`src/rtl/rggen_rtl_pkg.sv`:
```
// Shared rggen types: register-bus access kinds, response status codes and
// the Wishbone responder bridge state encoding.
package rggen_rtl_pkg;

    typedef enum logic [1:0] {
        RGGEN_READ  = 2'b10,
        RGGEN_WRITE = 2'b11
    } rggen_access;

    typedef enum logic [1:0] {
        RGGEN_OKAY         = 2'b00,
        RGGEN_EXOKAY       = 2'b01,
        RGGEN_SLAVE_ERROR  = 2'b10,
        RGGEN_DECODE_ERROR = 2'b11
    } rggen_status;

    typedef enum logic [1:0] {
        IDLE    = 2'b00,
        BUSY    = 2'b01,
        RESPOND = 2'b10
    } rggen_wishbone_slave_state_e;

    // OKAY and EXOKAY both complete the Wishbone cycle with ack; anything else is err.
    function automatic logic rggen_status_is_ok(input rggen_status status);
        return (status == RGGEN_OKAY) || (status == RGGEN_EXOKAY);
    endfunction

endpackage

```
`src/rtl/rggen_bus_if.sv`:
```
// rggen register-bus bundle between a bus bridge (master) and a register block.
interface rggen_bus_if #(
    parameter int ADDRESS_WIDTH = 16,
    parameter int BUS_WIDTH     = 32
);
    import rggen_rtl_pkg::*;

    logic                     valid;
    rggen_access              access;
    logic [ADDRESS_WIDTH-1:0] address;
    logic [BUS_WIDTH-1:0]     write_data;
    logic [BUS_WIDTH/8-1:0]   strobe;
    logic                     ready;
    rggen_status              status;
    logic [BUS_WIDTH-1:0]     read_data;

    modport master (
        output valid, access, address, write_data, strobe,
        input  ready, status, read_data
    );

    modport slave (
        input  valid, access, address, write_data, strobe,
        output ready, status, read_data
    );
endinterface

```
`src/rtl/rggen_wishbone_if.sv`:
```
// Wishbone B4 bus bundle; the initiator drives the request side, the
// responder drives stall and the termination signals.
interface rggen_wishbone_if #(
    parameter int ADDRESS_WIDTH = 16,
    parameter int DATA_WIDTH    = 32
);
    logic                      cyc;
    logic                      stb;
    logic                      stall;
    logic [ADDRESS_WIDTH-1:0]  adr;
    logic                      we;
    logic [DATA_WIDTH-1:0]     dat_w;
    logic [DATA_WIDTH/8-1:0]   sel;
    logic                      ack;
    logic                      err;
    logic                      rty;
    logic [DATA_WIDTH-1:0]     dat_r;

    modport master (
        output cyc, stb, adr, we, dat_w, sel,
        input  stall, ack, err, rty, dat_r
    );

    modport slave (
        input  cyc, stb, adr, we, dat_w, sel,
        output stall, ack, err, rty, dat_r
    );
endinterface

```
`src/rtl/rggen_wishbone_slave_bridge.sv`:
```
// Wishbone B4 responder front-end for an rggen register block.
// One Wishbone transfer is registered, replayed on rggen_bus_if, and the
// register block's status is returned as a one-cycle ack or err.
//
// Handshake: a register request is transferred on the cycle where
// bus_if.valid && bus_if.ready; valid stays high with stable request fields
// until then and is never withdrawn once raised (except by the optional
// watchdog). A Wishbone request is taken when cyc && stb in IDLE; in pipelined
// mode stall is high in every non-IDLE state so the initiator holds its next stb.
//
// Optional watchdog: define RGGEN_WISHBONE_TIMEOUT_EN to abort a BUSY phase
// that sees no ready for TIMEOUT_CYCLES cycles and answer it with err.
module rggen_wishbone_slave_bridge
    import rggen_rtl_pkg::*;
#(
    parameter int ADDRESS_WIDTH  = 16,
    parameter int DATA_WIDTH     = 32,
    parameter int USE_STALL      = 1,
    parameter int TIMEOUT_CYCLES = 256
)(
    input  logic                        i_clk,
    input  logic                        i_rst,
    rggen_wishbone_if.slave             wishbone_if,
    rggen_bus_if.master                 bus_if,
    output rggen_wishbone_slave_state_e debug_state
);

    localparam int STROBE_WIDTH = DATA_WIDTH / 8;

    rggen_wishbone_slave_state_e state;
    rggen_wishbone_slave_state_e state_next;

    logic                     drop_q;
    logic                     drop_next;
    rggen_access              access_q;
    logic [ADDRESS_WIDTH-1:0] address_q;
    logic [DATA_WIDTH-1:0]    write_data_q;
    logic [STROBE_WIDTH-1:0]  strobe_q;
    logic                     ack_q;
    logic                     err_q;
    logic [DATA_WIDTH-1:0]    dat_r_q;

    logic                     accept;
    logic                     handshake;
    logic                     timed_out;
    logic                     respond_ok;
    logic                     respond_err;
    logic [DATA_WIDTH-1:0]    respond_data;

    assign accept    = (state == IDLE) && wishbone_if.cyc && wishbone_if.stb;
    assign handshake = (state == BUSY) && bus_if.ready;

`ifdef RGGEN_WISHBONE_TIMEOUT_EN
    localparam int                     COUNT_WIDTH = $clog2(TIMEOUT_CYCLES + 1);
    localparam logic [COUNT_WIDTH-1:0] COUNT_LAST  = COUNT_WIDTH'(TIMEOUT_CYCLES - 1);

    logic [COUNT_WIDTH-1:0] timeout_count;

    // Watchdog: restart on every accepted request, count BUSY cycles without ready.
    always_ff @(posedge i_clk or posedge i_rst) begin
        if (i_rst) begin
            timeout_count <= '0;
        end else if (accept) begin
            timeout_count <= '0;
        end else if ((state == BUSY) && !bus_if.ready) begin
            timeout_count <= timeout_count + COUNT_WIDTH'(1);
        end
    end

    // A ready arriving on the expiry cycle takes priority over the timeout.
    assign timed_out = (state == BUSY) && !bus_if.ready && (timeout_count == COUNT_LAST);
`else
    assign timed_out = 1'b0;
`endif

    // State and drop-flag registers.
    always_ff @(posedge i_clk or posedge i_rst) begin
        if (i_rst) begin
            state  <= IDLE;
            drop_q <= 1'b0;
        end else begin
            state  <= state_next;
            drop_q <= drop_next;
        end
    end

    // Next-state logic; losing cyc while BUSY marks the response as dropped.
    always_comb begin
        state_next = state;
        drop_next  = drop_q;
        unique case (state)
            IDLE: begin
                if (accept) begin
                    state_next = BUSY;
                    drop_next  = 1'b0;
                end
            end
            BUSY: begin
                if (!wishbone_if.cyc) begin
                    drop_next = 1'b1;
                end
                if (handshake || timed_out) begin
                    state_next = RESPOND;
                end
            end
            RESPOND: begin
                state_next = IDLE;
            end
            default: begin
                state_next = IDLE;
            end
        endcase
    end

    // Response decode on the BUSY->RESPOND edge; zero at all other times.
    always_comb begin
        respond_ok   = handshake && rggen_status_is_ok(bus_if.status) && !drop_next;
        respond_err  = ((handshake && !rggen_status_is_ok(bus_if.status)) || timed_out)
                       && !drop_next;
        respond_data = '0;
        if (respond_ok && (access_q == RGGEN_READ)) begin
            respond_data = bus_if.read_data;
        end
    end

    // Request capture; fields hold until the next accepted transfer.
    always_ff @(posedge i_clk or posedge i_rst) begin
        if (i_rst) begin
            access_q     <= RGGEN_READ;
            address_q    <= '0;
            write_data_q <= '0;
            strobe_q     <= '0;
        end else if (accept) begin
            access_q     <= wishbone_if.we ? RGGEN_WRITE : RGGEN_READ;
            address_q    <= wishbone_if.adr;
            write_data_q <= wishbone_if.dat_w;
            strobe_q     <= wishbone_if.sel;
        end
    end

    // Registered termination: ack/err/dat_r live exactly for the RESPOND cycle.
    always_ff @(posedge i_clk or posedge i_rst) begin
        if (i_rst) begin
            ack_q   <= 1'b0;
            err_q   <= 1'b0;
            dat_r_q <= '0;
        end else begin
            ack_q   <= respond_ok;
            err_q   <= respond_err;
            dat_r_q <= respond_data;
        end
    end

    // A cyc drop during RESPOND still has to suppress the termination pulse.
    assign wishbone_if.ack   = ack_q && wishbone_if.cyc;
    assign wishbone_if.err   = err_q && wishbone_if.cyc;
    assign wishbone_if.rty   = 1'b0;
    assign wishbone_if.dat_r = dat_r_q;
    assign wishbone_if.stall = (USE_STALL != 0) && (state != IDLE);

    assign bus_if.valid      = (state == BUSY);
    assign bus_if.access     = access_q;
    assign bus_if.address    = address_q;
    assign bus_if.write_data = write_data_q;
    assign bus_if.strobe     = strobe_q;

    assign debug_state = state;

endmodule

```
`src/flat_wrapper.sv`:
```
// flat-port wrapper written by rule: the top's interface ports become plain ports
module rggen_wishbone_slave_bridge_flat import rggen_rtl_pkg::*;
#(
    parameter int ADDRESS_WIDTH  = 16,
    parameter int DATA_WIDTH     = 32,
    parameter int USE_STALL      = 1,
    parameter int TIMEOUT_CYCLES = 256
)
  (i_clk, i_rst, debug_state, wishbone_if_cyc, wishbone_if_stb, wishbone_if_adr, wishbone_if_we, wishbone_if_dat_w, wishbone_if_sel, wishbone_if_stall, wishbone_if_ack, wishbone_if_err, wishbone_if_rty, wishbone_if_dat_r, bus_if_valid, bus_if_access, bus_if_address, bus_if_write_data, bus_if_strobe, bus_if_ready, bus_if_status, bus_if_read_data);
  rggen_wishbone_if #(.ADDRESS_WIDTH(ADDRESS_WIDTH), .DATA_WIDTH(DATA_WIDTH)) wishbone_if_i ();
  rggen_bus_if #(.ADDRESS_WIDTH(ADDRESS_WIDTH), .BUS_WIDTH((32))) bus_if_i ();
  input  logic i_clk;
  input  logic i_rst;
  output rggen_wishbone_slave_state_e debug_state;
  input wire logic [$bits(wishbone_if_i.cyc)-1:0] wishbone_if_cyc;
  input wire logic [$bits(wishbone_if_i.stb)-1:0] wishbone_if_stb;
  input wire logic [$bits(wishbone_if_i.adr)-1:0] wishbone_if_adr;
  input wire logic [$bits(wishbone_if_i.we)-1:0] wishbone_if_we;
  input wire logic [$bits(wishbone_if_i.dat_w)-1:0] wishbone_if_dat_w;
  input wire logic [$bits(wishbone_if_i.sel)-1:0] wishbone_if_sel;
  output wire logic [$bits(wishbone_if_i.stall)-1:0] wishbone_if_stall;
  output wire logic [$bits(wishbone_if_i.ack)-1:0] wishbone_if_ack;
  output wire logic [$bits(wishbone_if_i.err)-1:0] wishbone_if_err;
  output wire logic [$bits(wishbone_if_i.rty)-1:0] wishbone_if_rty;
  output wire logic [$bits(wishbone_if_i.dat_r)-1:0] wishbone_if_dat_r;
  output wire logic [$bits(bus_if_i.valid)-1:0] bus_if_valid;
  output wire logic [$bits(bus_if_i.access)-1:0] bus_if_access;
  output wire logic [$bits(bus_if_i.address)-1:0] bus_if_address;
  output wire logic [$bits(bus_if_i.write_data)-1:0] bus_if_write_data;
  output wire logic [$bits(bus_if_i.strobe)-1:0] bus_if_strobe;
  input wire logic [$bits(bus_if_i.ready)-1:0] bus_if_ready;
  input wire logic [$bits(bus_if_i.status)-1:0] bus_if_status;
  input wire logic [$bits(bus_if_i.read_data)-1:0] bus_if_read_data;
  assign wishbone_if_i.cyc = wishbone_if_cyc;
  assign wishbone_if_i.stb = wishbone_if_stb;
  assign wishbone_if_i.adr = wishbone_if_adr;
  assign wishbone_if_i.we = wishbone_if_we;
  assign wishbone_if_i.dat_w = wishbone_if_dat_w;
  assign wishbone_if_i.sel = wishbone_if_sel;
  assign wishbone_if_stall = wishbone_if_i.stall;
  assign wishbone_if_ack = wishbone_if_i.ack;
  assign wishbone_if_err = wishbone_if_i.err;
  assign wishbone_if_rty = wishbone_if_i.rty;
  assign wishbone_if_dat_r = wishbone_if_i.dat_r;
  assign bus_if_valid = bus_if_i.valid;
  assign bus_if_access = bus_if_i.access;
  assign bus_if_address = bus_if_i.address;
  assign bus_if_write_data = bus_if_i.write_data;
  assign bus_if_strobe = bus_if_i.strobe;
  assign bus_if_i.ready = bus_if_ready;
  assign bus_if_i.status = bus_if_status;
  assign bus_if_i.read_data = bus_if_read_data;
  rggen_wishbone_slave_bridge #(.ADDRESS_WIDTH(ADDRESS_WIDTH), .DATA_WIDTH(DATA_WIDTH), .USE_STALL(USE_STALL), .TIMEOUT_CYCLES(TIMEOUT_CYCLES)) u_core (.i_clk(i_clk), .i_rst(i_rst), .wishbone_if(wishbone_if_i), .bus_if(bus_if_i), .debug_state(debug_state));
endmodule
```
`config.mk`:
```
export PLATFORM = ihp-sg13g2
export DESIGN_NAME = rggen_wishbone_slave_bridge_flat
export DESIGN_NICKNAME = d
export VERILOG_FILES = /design/src/rtl/rggen_rtl_pkg.sv /design/src/rtl/rggen_bus_if.sv /design/src/rtl/rggen_wishbone_if.sv /design/src/rtl/rggen_wishbone_slave_bridge.sv /design/src/flat_wrapper.sv
export SDC_FILE = /design/constraint.sdc
export NUM_CORES = 1
export LEC_CHECK = 0
export BUFFER_PORTS_ARGS = -buffer_cell sg13g2_buf_2
export CAP_MARGIN = 20
export CELL_PAD_IN_SITES_DETAIL_PLACEMENT = 1
export CELL_PAD_IN_SITES_GLOBAL_PLACEMENT = 2
export CORE_ASPECT_RATIO = 2
export CORE_MARGIN = 25
export CORE_UTILIZATION = 25
export DETAILED_ROUTE_END_ITERATION = 8
export MAX_ROUTING_LAYER = Metal4
export PLACE_DENSITY = 0.78
export SYNTH_ARGS = -nofsm -noshare
export SYNTH_HDL_FRONTEND = slang
export SYNTH_SLANG_ARGS = --single-unit
```
`constraint.sdc`:
```
create_clock -name i_clk -period 3.1 [get_ports i_clk]
set_clock_uncertainty 0.1 [all_clocks]
set_input_delay 0.31 -clock i_clk [delete_from_list [all_inputs] [get_ports i_clk]]
set_output_delay 0.31 -clock i_clk [all_outputs]
set_load 0.05 [all_outputs]
```
==> metrics.txt, run 1 <==
Min-Delay Endpoint=u_core.ack_q; FF-to-FF Start=u_core.debug_state[1]; commonest cells after routing, fill and taps aside=buf_2 (185), dfrbpq_1 (90), mux2_1 (53); Clk Latency, worst-skew pair=0.29 ns; Hold Path Cell Cnt=2; Post-Syn Area=between 6000 and 7000 um2; nature of the critical path endpoint=flop; Finished Cell Area=8620 um2; clk slew on worst S/H paths=0.03 ns; n_taps=0; gpl congestion=~0.76; worst setup path class=flop to flop; Starting Density=roughly a quarter; hold buffers post-CTS=0; overall routing resource usage=under 10%; FILL cells=1625; clock root cell=buf_8; CP startpoint kind=flop; CP max FO=8; status=finished with violations; peak supply drop=roughly 0.0047 V; Synth area leaders=dfrbpq_1 (72%), mux2_1 (16%), and3_1 (6.6%); final setup fails=0; failing checks=max-fanout violations; Die Y=272 um; Hold Crit Start=bus_if_status[1]; area delta synth->final=40.0%; Routed WL per cell=38.5 um; Cells after Synth=between 200 and 250; DP Area=7840 um2; Pre-antenna DRT Iters=4; distinct cell type count after synthesis=19; Post-Layout Cell Count=430; Seq cells post-synth=90; htree depth=4; largest net degree at the start of global routing=17; vias in the first global route=2644; gr ovfl total=0; R2R cell count=5; Pwr per Cell Area=435 nW/um2; Post-DP HPWL=13900 um; initial antenna violation count=0; die width=161 um; final hold vios=0; data arrival time of the worst path=1.62 ns; n_diodes=0; Worst R2R End=u_core.bus_if.write_data[12]; RSZ-0062 raised after global routing=no; vias after detailed routing=2331; CTS sink cnt=90; CP Data Required Time=3.17 ns; final worst path period need=1.55 ns; global-route wire length before repair=23000 um; FF-to-FF setup slack=~1.6 ns; die area=around 44000 um2; IO Port Bufs=181; Clock Tree Buf Depth=2; placed insts=407; Worst Tran Pin Value=0.369 ns; Tcrit/Tclk final=50.0%; residual DRC count=0; Via density=5.42; type of the tightest min-delay check=primary input to flop; CTS tree=done; share of cells above drive strength 1=47.4%; max_slew headroom=85.3%; number of setup buffers added after CTS=0; fin. max-slew vios=0; area share of the largest cell type after synthesis=71.6%; post-cts sizing count=0; Post-layout nets=518; synthesized area per cell=29.5 um2; Starting DRT DRC Count=76; max-fanout violation count=1; ys flop type=dfrbpq_1; row count=between 50 and 60; syn_nets=approximately 300; clock buffer count from CTS=17; LEAKAGE=1010 nW; final WL=16600 um; most area-hungry cell type in the Yosys netlist=dfrbpq_1; Fin Setup TNS=0 ns; ANT nets after route=0; fmax=0.645 GHz; most common cell after layout, fill and taps aside=buf_2; num ports=185; max_cap viols=0; post-synthesis sequential area ratio=71.6%; Synth warnings=1; Core Region=24200 um2
==> stage by stage <==
| step | utilization [%] | worst slack (ns) | total power, mW | hold WS (ns) |
|---|---|---|---|---|
| floorplan | - | 0.927 | 2.38 | 0.242 |
| global placement | 32.4 | 1.36 | 2.62 | 0.208 |
| detailed placement | 32.4 | 1.32 | 2.64 | 0.209 |
| CTS | 35.6 | 1.48 | 3.80 | 0.0274 |
| global route | 35.6 | 1.40 | 3.88 | 0.0252 |
| finish | 35.6 | 1.55 | 3.75 | 0.0442 |
==> routing by layer <==
layer / global-route usage [%] / vias to the layer above / wire length, um
Metal5: - / - / 0
Metal4: 0 / 0 / 4
Metal3: 8.98 / 4 / 8470
Metal2: 11.9 / 1096 / 8100
Metal1: - / 1231 / -
==> cells by family after synthesis <==
logic type      after synthesis  share of synthesized area (%)
flops                        90                           71.6
mux                          53                           15.6
simple gates                 44                           8.60
buf+inv                      18                           3.59
compound gates                2                          0.354
other cells                   2                          0.236
==> cell usage after synthesis (2+ instances only) <==
cell and instances:
and2_1 5, and3_1 32, buf_1 5, buf_4 6, buf_8 3, dfrbpq_1 90, inv_1 3, mux2_1 53
nor2b_1 2
==> worst max-delay path, cell delays in order, from the launching register on <==
cell	delay (ns)
dfrbpq_1	0.23
or4_1	0.24
buf_2	0.21
buf_1	0.18
buf_1	0.25
mux2_1	0.22
==> worst max path at each step <==
stage | from | end | slack, ns | cells past startpoint
after floorplan | i_rst | u_core.ack_q | 0.93 | 1
after global placement | wishbone_if_cyc | u_core.bus_if.write_data[16] | 1.36 | 7
after detailed placement | wishbone_if_cyc | u_core.bus_if.write_data[13] | 1.32 | 7
after CTS | u_core.debug_state[1] | u_core.bus_if.write_data[27] | 1.48 | 5
after global routing | u_core.debug_state[1] | u_core.bus_if.write_data[27] | 1.40 | 5
final | u_core.debug_state[1] | u_core.bus_if.write_data[12] | 1.55 | 5
==> flip-flops by register name (all words and copies together), names as in the netlist, 2 cells and up <==
register,count
u_core.debug_state,2
u_core.bus_if.write_data,32
u_core.wishbone_if.dat_r,32
u_core.bus_if.address,16
u_core.bus_if.strobe,4
==> power breakdown <==
group          internal (mW)  switching [mW]
clock network          0.777           0.362
registers               1.82          0.0659
logic                  0.247           0.477
total                   2.84           0.905
==> final cells by class <==
type | count | area, um2 | share of cell area (%)
repair buffers | 212 | 1870 | 21.7
clock buffers | 17 | 749 | 8.69
clock inverters | 6 | 32.7 | 0.379
inverters | 4 | 27.2 | 0.316
flip-flops and latches | 90 | 4410 | 51.1
multi-input cells | 99 | 1510 | 17.6
tie cells | 2 | 14.5 | 0.168
Note: power is estimated with default switching activity, not from simulation.
==> run 2: changes to the inputs <==
clock period = 1.45 ns   (was 3.1 ns; I/O delays follow)
==> run 2 against run 1 <==
Net effect: the flow still finishes with violations (max-fanout violations); sequential cell count unchanged; critical path depth increased by 1; final cell count increased by 22%; worst setup slack got worse by 1.3 ns; sequential share of layout area shrank 7.7 points; wire length grew 17%; critical path type is now primary input to flop.
==> metrics.txt, run 2 (synthesis gave the netlist of run 1 again) <==
number of setup buffers added after CTS=0 (unchanged); final WL=19300 um (+17%); Post-Layout Cell Count=525 (+22%); vias in the first global route=3122 (+18%); residual DRC count=0 (unchanged); die area=43800 um2 (unchanged); CTS tree=done; commonest cells after routing, fill and taps aside=buf_2 (189), dfrbpq_1 (90), dlygate4sd3_1 (87); Post-layout nets=613 (+18%); gpl congestion=0.746 (-2.1%); num ports=185 (unchanged); Post-DP HPWL=14400 um (+3.3%); Starting DRT DRC Count=81 (+6.6%); row count=58 (unchanged); fin. max-slew vios=0 (unchanged); Core Region=24200 um2 (unchanged); Starting Density=25.4% (unchanged); LEAKAGE=935 nW (-7.2%); FF-to-FF setup slack=0.25 ns (-1.30 ns); Worst Tran Pin Value=0.233 ns (-0.136 ns); type of the tightest min-delay check=primary input to asynchronous set/reset pin; most common cell after layout, fill and taps aside=buf_2; worst setup path class=primary input to flop; largest net degree at the start of global routing=17 (unchanged); final setup fails=0 (unchanged); clock root cell=buf_8; global-route wire length before repair=27400 um (+19%); clock buffer count from CTS=17 (unchanged); htree depth=4 (unchanged); CP startpoint kind=primary input; ANT nets after route=0 (unchanged); Setup crit end=u_core.wishbone_if.dat_r[25]; status=finished with violations; max_cap viols=0 (unchanged); n_diodes=0 (unchanged); Clk Latency, worst-skew pair=0.30 ns (about the same); final worst path period need=1.23 ns; Die Y=272 um (unchanged); RSZ-0062 raised after global routing=no; Via density=5.26 (-3.0%); n_taps=0 (unchanged); placed insts=415 (+2.0%); CTS sink cnt=90 (unchanged); post-cts sizing count=0 (unchanged); Pwr per Cell Area=811 nW/um2 (+86%); setup slack at placement=0.206 ns (-1.11 ns); share of cells above drive strength 1=40.8% (-6.7 points); Clock Tree Buf Depth=2 (unchanged); hold buffers post-CTS=87 (+87); CP Data Required Time=1.52 ns (-1.65 ns); Worst R2R End=u_core.bus_if.write_data[4]; clk slew on worst S/H paths=0.03 ns (about the same); Finished Cell Area=10200 um2 (+18%); CP Launch Point=bus_if_status[1]; Pre-antenna DRT Iters=4 (unchanged); Tcrit/Tclk final=85.1%; vias after detailed routing=2761 (+18%); overall routing resource usage=8.35% (+1.2 points); max-fanout violation count=1 (unchanged); nature of the critical path endpoint=flop; setup ws final=0.216 ns (-1.33 ns); FILL cells=1538 (-5.4%); CP max FO=8 (unchanged); peak supply drop=0.0299 V (+540%); die width=161 um (unchanged); fmax=0.811 GHz; DP Area=7950 um2 (+1.4%); failing checks=max-fanout violations; data arrival time of the worst path=1.30 ns (-0.32 ns); Fin Setup TNS=0 ns (unchanged); gr ovfl total=0 (unchanged); final hold vios=0 (unchanged); FF-to-FF Start=u_core.debug_state[0]; Routed WL per cell=36.9 um (-4.4%); IO Port Bufs=181 (unchanged); area delta synth->final=64.9%; max_slew headroom=90.7% (+5.4 points); initial antenna violation count=0 (unchanged); R2R cell count=4 (-1)
## run 2: area by class of cell
class | instances | area (um2) | area share, %
Clock buffer | 17 | 749 | 7.38
Timing Repair Buffer | 307 | 3410 | 33.5
Multi-Input combinational cell | 99 | 1510 | 14.9
Tie cell | 2 | 14.5 | 0.143
Clock inverter | 6 | 32.7 | 0.322
Sequential cell | 90 | 4410 | 43.4
Inverter | 4 | 29.0 | 0.286
## run 2: power by group
| group | internal, mW | total [mW] | switching, mW |
|---|---|---|---|
| sequential | 3.89 | 4.04 | 0.151 |
| combinational | 0.666 | 1.74 | 1.07 |
| clock | 1.66 | 2.45 | 0.785 |
## run 2: worst min path at each step
stage	startpoint	endpoint	slack, ns
finish	i_rst	u_core.bus_if.write_data[2]	0.02
global route	i_rst	u_core.bus_if.write_data[2]	0.005
CTS	i_rst	u_core.bus_if.write_data[2]	0.03
detailed placement	bus_if_status[1]	u_core.ack_q	0.18
global placement	bus_if_status[1]	u_core.ack_q	0.17
floorplan	bus_if_status[1]	u_core.ack_q	0.1
## run 2: stage by stage
stage	power, mW	utilization [%]	hold WS [ns]
after detailed placement	5.66	32.8	0.177
after global routing	8.51	41.9	0.00475
after global placement	5.63	32.8	0.175
after floorplan	5.08	-	0.0978
after CTS	8.29	41.9	0.0264
final	8.23	41.9	0.0180
## run 2: layer usage
metal / vias to the layer above / track usage, % / share of wire [%] / wire length [um]
Metal5: - / - / 0 / 0
Metal4: 0 / 0 / 0.12 / 24
Metal3: 8 / 9.36 / 46 / 8880
Metal2: 1324 / 15.4 / 54 / 10400
Metal1: 1429 / - / - / -
## run 2: worst max-delay path, stage by stage
cell           delay, ns
dlygate4sd3_1       0.36
buf_2               0.09
nor2_1              0.15
buf_1               0.17
buf_1               0.22
and3_1              0.17
==> run 3: changes to the inputs <==
==> constraint.sdc (replaced) <==
create_clock -name i_clk -period 1.45 [get_ports i_clk]
set_clock_uncertainty 0.1 [all_clocks]
set_input_delay 0.2175 -clock i_clk [delete_from_list [all_inputs] [get_ports i_clk]]
set_output_delay 0.2175 -clock i_clk [all_outputs]
set_load 0.05 [all_outputs]
==> run 3 against run 2 <==
Net effect: the run still ends with max-fanout violations unresolved; global-route usage down 0.58 points; register-to-register slack improved by 0.06 ns; final area is 2.9% lower; utilization fell by 1.2 points; critical path type unchanged; via count down 1.1%; clock-buffer cell count did not move; die area unchanged; combinational power is essentially flat; worst setup slack worse by 0.0057 ns; sequential share of layout area rose by 1.3 points.
==> metrics.txt, run 3 (synthesis gave the netlist of run 1 again) <==
Hold Path Cell Cnt=2; peak supply drop=0.00733 V (-75%); fmax=0.807 GHz (-0.46%); Post-DP HPWL=14100 um (-1.6%); Post-Layout Cell Count=505 (-3.8%); overall routing resource usage=7.77% (-0.58 points); CP startpoint kind=primary input; largest net degree at the start of global routing=17 (unchanged); status=finished with violations; Die Y=272 um (unchanged); residual DRC count=0 (unchanged); IO Port Bufs=181 (unchanged); Worst Tran Pin Value=0.239 ns (+0.00550 ns); Clk network pwr share=29.9% (+0.2 points); power share of the combinational group=20.9% (-0.3 points); Worst Hold Slack=0.0220 ns (+0.00398 ns); RSZ-0062 raised after global routing=no; Pre-antenna DRT Iters=4 (unchanged); max-fanout violation count=1 (unchanged); R2R cell count=4 (unchanged); Fin Setup TNS=0 ns (unchanged); final worst path period need=1.24 ns (+0.00571 ns); area delta synth->final=60.1%; num ports=185 (unchanged); most common cell after layout, fill and taps aside=buf_2; Post-layout nets=593 (-3.3%); data arrival time of the worst path=1.31 ns (about the same); LEAKAGE=951 nW (+1.6%); FF-to-FF setup slack=0.31 ns (+0.06 ns); row count=58 (unchanged); initial antenna violation count=0 (unchanged); gpl congestion=0.730 (-2.2%); Clk Latency, worst-skew pair=0.30 ns (about the same); Tot Pwr=8.20 mW (-0.43%); Via density=5.41 (+2.9%); max_cap viols=0 (unchanged); die area=43800 um2 (unchanged); clk slew on worst S/H paths=0.03 ns (about the same); placed insts=412 (-0.72%); Int Pwr=6.20 mW (-0.35%); vias after detailed routing=2732 (-1.1%); fin. max-slew vios=0 (unchanged); setup ws final=0.211 ns (-0.00571 ns); n_diodes=0 (unchanged); die width=161 um (unchanged); CP Data Required Time=1.53 ns (about the same); final WL=18600 um (-4.0%); nature of the critical path endpoint=flop; failing checks=max-fanout violations; htree depth=4 (unchanged); clock root cell=buf_8; P_sw=2.00 mW (-0.66%); final hold vios=0 (unchanged); share of cells above drive strength 1=42.4% (+1.6 points); max_slew headroom=90.5% (-0.22 points); Core Region=24200 um2 (unchanged); global-route wire length before repair=25600 um (-6.4%); Starting Density=25.4% (unchanged); CP max FO=8 (unchanged); Net Sw Frac=24.4% (-0.057 points); Reg power frac=49.2% (about the same); Routed WL per cell=36.8 um (-0.17%); type of the tightest min-delay check=primary input to flop; Pwr per Cell Area=832 nW/um2 (+2.6%); gr ovfl total=0 (unchanged); worst setup path class=primary input to flop; vias in the first global route=3024 (-3.1%); post-cts sizing count=0 (unchanged); Starting DRT DRC Count=70 (-14%); Tcrit/Tclk final=85.5% (+0.39 points); commonest cells after routing, fill and taps aside=buf_2 (190), dfrbpq_1 (90), dlygate4sd3_1 (70); Clock Tree Buf Depth=2 (unchanged); CTS tree=done; setup slack at placement=0.160 ns (-0.0456 ns); final setup fails=0 (unchanged); clock buffer count from CTS=17 (unchanged); CTS sink cnt=90 (unchanged); ANT nets after route=0 (unchanged); n_taps=0 (unchanged)
==> run 3: area by class of cell <==
cell class	count	area [um2]
tie	2	14.5
fill	1549	14300
clock inverter	6	32.7
inverter	4	29.0
clock buffer	17	749
multi-input combinational	99	1510
timing repair buffer	287	3110
sequential	90	4410
==> run 3: repair_timing <==
item / 4_1_cts / 5_1_grt
setup buffers: 0 / 0
endpoints found under the hold margin: 58 / 14
hold buffers: 56 / 14
==> run 3: final timing paths <==
| path | from | to |
|---|---|---|
| setup / recovery | bus_if_ready | u_core.wishbone_if.dat_r[5] |
| hold / removal | wishbone_if_adr[11] | u_core.bus_if.address[11] |
| setup reg to reg | u_core.debug_state[0] | u_core.bus_if.write_data[20] |
| hold reg to reg | u_core.bus_if.strobe[1] | u_core.bus_if.strobe[1] |
| max in group asynchronous | i_rst | u_core.wishbone_if.dat_r[4] |
| min in group asynchronous | i_rst | u_core.bus_if.write_data[2] |
==> run 3: power groups by stage <==
stage | logic, mW | registers (mW) | clock network (mW)
after global placement | 1.58 | 4.05 | 0
after global routing | 1.81 | 4.07 | 2.60
after detailed placement | 1.60 | 4.06 | 0
after floorplan | 0.362 | 4.72 | 0
final | 1.71 | 4.04 | 2.45
after CTS | 1.70 | 4.04 | 2.51
==> run 3: through the flow <==
step / util (%) / instance area (um2)
after floorplan: - / 6160
after global placement: 32.8 / 7930
after detailed placement: 32.8 / 7930
after CTS: 39.8 / 9630
after global routing: 40.7 / 9860
final: 40.7 / 9860
==> run 3: worst max-delay path, stage by stage <==
cell and delay [ns]:
dlygate4sd3_1 0.36, buf_2 0.09, nand2_1 0.07, nor4_2 0.11, buf_4 0.16, buf_1 0.16
and3_1 0.16
==> run 3: layer usage <==
layer / wire (um) / track usage [%] / vias to the layer above / share of wire, %
Metal1: - / - / 1391 / -
Metal2: 9650 / 13.7 / 1323 / 52
Metal3: 8840 / 9.21 / 18 / 48
Metal4: 92 / 0 / 0 / 0.50
Metal5: 0 / - / - / 0
